==> src/rtl/mem_arbiter.sv <==
// mem_arbiter: shares a single-port DEPTH x DW memory between the CPU core and
// the debug/loader port. Round-robin arbitration with a req/gnt handshake,
// one-cycle registered read data, and a debug lock that holds off the CPU.
module mem_arbiter #(
    parameter int AW    = 8,
    parameter int DW    = 8,
    parameter int DEPTH = 256
) (
    input  logic          CLK_12MHz,
    input  logic          reset,
    input  logic          cpu_req,
    input  logic          cpu_we,
    input  logic [AW-1:0] cpu_addr,
    input  logic [DW-1:0] cpu_wdata,
    output logic          cpu_gnt,
    output logic          cpu_rvalid,
    output logic [DW-1:0] cpu_rdata,
    input  logic          dbg_req,
    input  logic          dbg_we,
    input  logic [AW-1:0] dbg_addr,
    input  logic [DW-1:0] dbg_wdata,
    input  logic          dbg_lock,
    output logic          dbg_gnt,
    output logic          dbg_rvalid,
    output logic [DW-1:0] dbg_rdata,
    output logic          cpu_stall,
    output logic          busy
);

    localparam int            IW      = (DEPTH > 1) ? $clog2(DEPTH) : 1;
    localparam logic [AW:0]   DEPTH_W = (AW + 1)'(DEPTH);

    typedef enum logic { ST_ARB = 1'b0, ST_ACCESS = 1'b1 } state_t;
    typedef enum logic { REQ_CPU = 1'b0, REQ_DBG = 1'b1 } req_id_t;

    state_t          state_q, state_d;
    req_id_t         last_q, last_d;
    req_id_t         win_q, win_d;
    req_id_t         arb_win;
    logic            we_q, we_d;
    logic [AW-1:0]   addr_q, addr_d;
    logic [DW-1:0]   wdata_q, wdata_d;
    logic            cpu_gnt_q, cpu_gnt_d;
    logic            dbg_gnt_q, dbg_gnt_d;
    logic            cpu_rvalid_q, cpu_rvalid_d;
    logic            dbg_rvalid_q, dbg_rvalid_d;
    logic [DW-1:0]   cpu_rdata_q, cpu_rdata_d;
    logic [DW-1:0]   dbg_rdata_q, dbg_rdata_d;

    logic [DW-1:0]   mem [DEPTH];
    logic            cpu_elig;
    logic            in_range;
    logic [IW-1:0]   mem_idx;
    logic [DW-1:0]   rd_word;
    logic            mem_we;

    // The CPU is only a candidate while the debug port is not holding the lock.
    assign cpu_elig = cpu_req & ~dbg_lock;
    assign in_range = {1'b0, addr_q} < DEPTH_W;
    assign mem_idx  = addr_q[IW-1:0];
    assign rd_word  = in_range ? mem[mem_idx] : '0;

    // Next-state, arbitration and access-cycle decode.
    always_comb begin
        // NOTE: every signal gets its default here so no path can leave one unassigned and infer a latch.
        state_d      = state_q;
        last_d       = last_q;
        win_d        = win_q;
        we_d         = we_q;
        addr_d       = addr_q;
        wdata_d      = wdata_q;
        cpu_gnt_d    = 1'b0;
        dbg_gnt_d    = 1'b0;
        cpu_rvalid_d = 1'b0;
        dbg_rvalid_d = 1'b0;
        cpu_rdata_d  = cpu_rdata_q;
        dbg_rdata_d  = dbg_rdata_q;
        mem_we       = 1'b0;
        arb_win      = last_q;

        case (state_q)
            ST_ARB: begin
                if (cpu_elig || dbg_req) begin
                    // On a tie the requester that did not win last time goes first.
                    if (cpu_elig && dbg_req) begin
                        arb_win = (last_q == REQ_DBG) ? REQ_CPU : REQ_DBG;
                    end else begin
                        arb_win = cpu_elig ? REQ_CPU : REQ_DBG;
                    end
                    win_d     = arb_win;
                    last_d    = arb_win;
                    we_d      = (arb_win == REQ_CPU) ? cpu_we    : dbg_we;
                    addr_d    = (arb_win == REQ_CPU) ? cpu_addr  : dbg_addr;
                    wdata_d   = (arb_win == REQ_CPU) ? cpu_wdata : dbg_wdata;
                    cpu_gnt_d = (arb_win == REQ_CPU);
                    dbg_gnt_d = (arb_win == REQ_DBG);
                    state_d   = ST_ACCESS;
                end
            end
            ST_ACCESS: begin
                // Requests are ignored here; the latched command is executed.
                state_d = ST_ARB;
                if (we_q) begin
                    // A reset landing on this edge cancels the write.
                    mem_we = in_range & ~reset;
                end else if (win_q == REQ_CPU) begin
                    cpu_rvalid_d = 1'b1;
                    cpu_rdata_d  = rd_word;
                end else begin
                    dbg_rvalid_d = 1'b1;
                    dbg_rdata_d  = rd_word;
                end
            end
            default: state_d = ST_ARB;
        endcase
    end

    // State and registered outputs; reset has priority over everything.
    always_ff @(posedge CLK_12MHz) begin
        // NOTE: non-blocking assignments so every flop samples the pre-edge values.
        if (reset) begin
            state_q      <= ST_ARB;
            last_q       <= REQ_DBG;
            win_q        <= REQ_CPU;
            we_q         <= 1'b0;
            addr_q       <= '0;
            wdata_q      <= '0;
            cpu_gnt_q    <= 1'b0;
            dbg_gnt_q    <= 1'b0;
            cpu_rvalid_q <= 1'b0;
            dbg_rvalid_q <= 1'b0;
            cpu_rdata_q  <= '0;
            dbg_rdata_q  <= '0;
        end else begin
            state_q      <= state_d;
            last_q       <= last_d;
            win_q        <= win_d;
            we_q         <= we_d;
            addr_q       <= addr_d;
            wdata_q      <= wdata_d;
            cpu_gnt_q    <= cpu_gnt_d;
            dbg_gnt_q    <= dbg_gnt_d;
            cpu_rvalid_q <= cpu_rvalid_d;
            dbg_rvalid_q <= dbg_rvalid_d;
            cpu_rdata_q  <= cpu_rdata_d;
            dbg_rdata_q  <= dbg_rdata_d;
        end
    end

    // Memory write port.
    always_ff @(posedge CLK_12MHz) begin
        // NOTE: the array has no reset; program contents must survive a reset.
        if (mem_we) begin
            mem[mem_idx] <= wdata_q;
        end
    end

    assign cpu_gnt    = cpu_gnt_q;
    assign dbg_gnt    = dbg_gnt_q;
    assign cpu_rvalid = cpu_rvalid_q;
    assign dbg_rvalid = dbg_rvalid_q;
    assign cpu_rdata  = cpu_rdata_q;
    assign dbg_rdata  = dbg_rdata_q;
    assign busy       = (state_q == ST_ACCESS);
    assign cpu_stall  = cpu_req & ~cpu_gnt_q;

endmodule

==> config.mk <==
export PLATFORM = ihp-sg13g2
export DESIGN_NAME = mem_arbiter
export DESIGN_NICKNAME = d
export VERILOG_FILES = /design/src/rtl/mem_arbiter.sv
export SDC_FILE = /design/constraint.sdc
export NUM_CORES = 2
export LEC_CHECK = 0
export ABC_AREA = 1
export BUFFER_PORTS_ARGS = -buffer_cell sg13g2_buf_2
export CAP_MARGIN = 5
export CORE_MARGIN = 25
export CORE_UTILIZATION = 58
export CTS_CLUSTER_DIAMETER = 40
export DETAILED_ROUTE_END_ITERATION = 10
export PLACE_DENSITY = 0.74
export SETUP_SLACK_MARGIN = 0.4
export SLEW_MARGIN = 25
export SYNTH_ARGS = -nofsm -noshare
export SYNTH_HDL_FRONTEND = slang
export SYNTH_SLANG_ARGS = --single-unit
export TNS_END_PERCENT = 30
==> constraint.sdc <==
create_clock -name CLK_12MHz -period 3.3 [get_ports CLK_12MHz]
set_clock_uncertainty 0.05 [all_clocks]
set_input_delay 0.165 -clock CLK_12MHz [delete_from_list [all_inputs] [get_ports CLK_12MHz]]
set_output_delay 0.165 -clock CLK_12MHz [all_outputs]
set_load 0.005 [all_outputs]
==> flow_summary.json <==
{
  "status": "complete, but fails checks",
  "violations": "max-fanout violations",
  "root_buffer": "buf_16",
  "clkTransAtPathRegs_ps": 20,
  "tap_cells": 0,
  "cts_tree": "built",
  "vias": 94775,
  "drc": 0,
  "rows": 156,
  "post-route-min-period_ps": 2690,
  "finalSetupTns_ps": 0,
  "die_h_um": 642,
  "core_mm2": 0.349,
  "setup_viol": 0,
  "cts.sink_count": 2096,
  "io_buffers": 60,
  "drv_slew": 0,
  "ioPinCount": 61,
  "grt_max_degree": 17,
  "use_metal3_pct": 22.4,
  "dp_hpwl_mm": 341,
  "maxCapViolCount": 0,
  "ys.flop_type": "dfrbpq_1",
  "yosys.area.top_type": "dfrbpq_1",
  "post_drt_wl_per_cell_um": 29.0,
  "synthXorXnorAreaFrac_pct": 0,
  "synth_area_leaders": "dfrbpq_1 (51%), nand2_1 (11%), o21ai_1 (10%), nand3_1 (5.7%), buf_8 (5.3%)",
  "syn2layout_area_growth_pct": 16.2,
  "cts_max_level": 6,
  "whs_ps": 213,
  "initial_core_util_pct": 58.3,
  "grt_pass1_vias": 92107,
  "arrival_ps": 3000,
  "fin_crit_sh_pct": 81.6,
  "detail-route-antenna-nets": 0,
  "cellLeakagePower_nw": 8660,
  "place_area_mm2": 0.207,
  "avgSynthCellArea_um2": 16.5,
  "clockBufferDepth": 4,
  "dieArea_mm2": 0.412,
  "numCtsBuffers": 499,
  "grt_antenna_before_repair": 2,
  "routabilityCongestion": 0.533,
  "drv_fanout": 2,
  "seq_area_frac_synth_pct": 50.5,
  "crit_fanout": 8,
  "power_density_mw_per_mm2": 324,
  "hold_viol_final": 0,
  "detail_route.iter0.violations": 7046,
  "grt_util_metal2_pct": 32.6,
  "end_kind": "register",
  "slew_headroom_pct": 64.6,
  "clk_latency_ps": 480,
  "path_class": "register to register",
  "layout-drive-gt1-share_pct": 7.69,
  "routed_via_density": 6.00,
  "fmax_mhz": 371,
  "worstSetupStartpointType": "register",
  "fin_area_mm2": 0.236,
  "track_usage_pct": 13.8,
  "synth_top_cell_area_share_pct": 50.5,
  "synth_seq_cells": 2096,
  "dieWidth_um": 642,
  "grt_pass1_wl_mm": 682,
  "synth_comb_area_leader": "simple AND/OR/NAND/NOR gates",
  "yosysWarnings": 1,
  "synth-simple-area-share_pct": 23.3,
  "yosysUniqueCellTypes": 29,
  "ir_worst_vdd_mv": 17.1,
  "grt_busiest_layer": "Metal2",
  "firstDrtPassIters": 5,
  "worst_pin_slew_ps": 888,
  "synth_compound_area_share_pct": 12.3,
  "rsz0062_at_grt": "no",
  "wirelength_mm": 458,
  "nets": 15490,
  "synth_mux_area_share_pct": 0,
  "hp-class": "primary input to register",
  "overflow": 0,
  "synth_area_mm2": 0.203,
  "critPathRequiredTime_ps": 3610,
  "grt_use_metal4_pct": 1.04,
  "syn_inst": 12352
}
==> cell usage in the layout (no fill, tap or decap), drive strengths merged <==
cell,n
nand2,3128
buf,2407
o21ai,2308
tiehi,2096
dfrbpq,2096
nand3,1275
nand2b,749
inv,667
a21oi,410
nor2,315
nand3b,172
nor3,75
dlygate4sd3,40
nor2b,22
a221oi,16
and2,16
a21o,4
antennanp,1
==> per-layer routing <==
metal,vias to the layer above,routed length [um]
Metal5,-,1190
Metal4,96,31200
Metal3,3906,204000
Metal2,44162,221000
Metal1,46611,-
==> path summary, 6_finish.rpt <==
check	endpoint	start	slack, ps	cells past startpoint
max	cpu_rdata[6]$_SDFFE_PP0P_	register	610	17
min reg2reg	mem[130][4]$_DFFE_PP_	mem[130][4]$_DFFE_PP_	230	2
max reg2reg	cpu_rdata[6]$_SDFFE_PP0P_	register	610	17
min	dbg_gnt$_SDFF_PP0_	reset	210	3
==> kinds of logic after synthesis <==
| kind of cell | Yosys count |
|---|---|
| AND/OR/NAND/NOR | 5752 |
| AO/OA/AOI/OAI | 2738 |
| flip-flops | 2096 |
| buffers and inverters | 1765 |
| other | 1 |
==> timing repair <==
action                                  CTS  global route
setup buffers                             0             0
endpoints found under the hold margin    33             0
hold buffers                             40             0
gates resized for setup                   0             3
endpoints found under the setup margin    0            17
==> final cells by class <==
class	count	area, um2
fill	16196	113000
sequential	2096	103000
antenna	1	5.44
tie	2096	15200
timing repair buffer	1810	14400
inverter	458	2560
clock buffer	637	27400
clock inverter	209	1520
multi-input combinational	8490	72400
==> cell usage after synthesis (all sizes together) (16+ instances only) <==
cell and number:
a21oi 410, nand3 1275, nand2b 749, nor2 315
o21ai 2308, nand2 3128, nand3b 172, inv 458
nor2b 22, and2 16, dfrbpq 2096, buf 1306
nor3 75, a221oi 16
==> where the power goes <==
part	internal, W	switching, W	total [W]
sequential	0.0346	0.0000558	0.0346
combinational	0.00125	0.00343	0.00467
clock	0.0268	0.0105	0.0373
total	0.0626	0.0140	0.0766
==> sequential cells by signal, summed over array words and instances (netlist names), 8 cells and up, named ones only <==
register and count:
mem 2048, wdata_q 8, dbg_rdata 8, addr_q 8
cpu_rdata 8
==> worst max-delay path, stage by stage (launching register included) <==
cell      delay, ps
dfrbpq_2        280
buf_8           150
buf_8           110
buf_2           170
buf_1           150
buf_1           210
buf_1           170
nand2b_1         80
nand3_1          50
nand3_1          90
nand3_1         100
nand3_1         170
nand3_1          80
nand3_1         270
nand3_1         220
nand2_2         120
nor2b_2          70
nor2b_2          40
==> metrics by stage <==
step	util [%]	power [W]	instances	worst slack (ps)
floorplan	-	0.0387	14447	1920
global placement	59.2	0.0393	14910	525
detailed placement	59.2	0.0393	14910	440
CTS	67.7	0.0764	15796	474
global route	67.7	0.0781	15796	496
finish	67.7	0.0766	15797	607
Power figures use the tool's default switching activity.
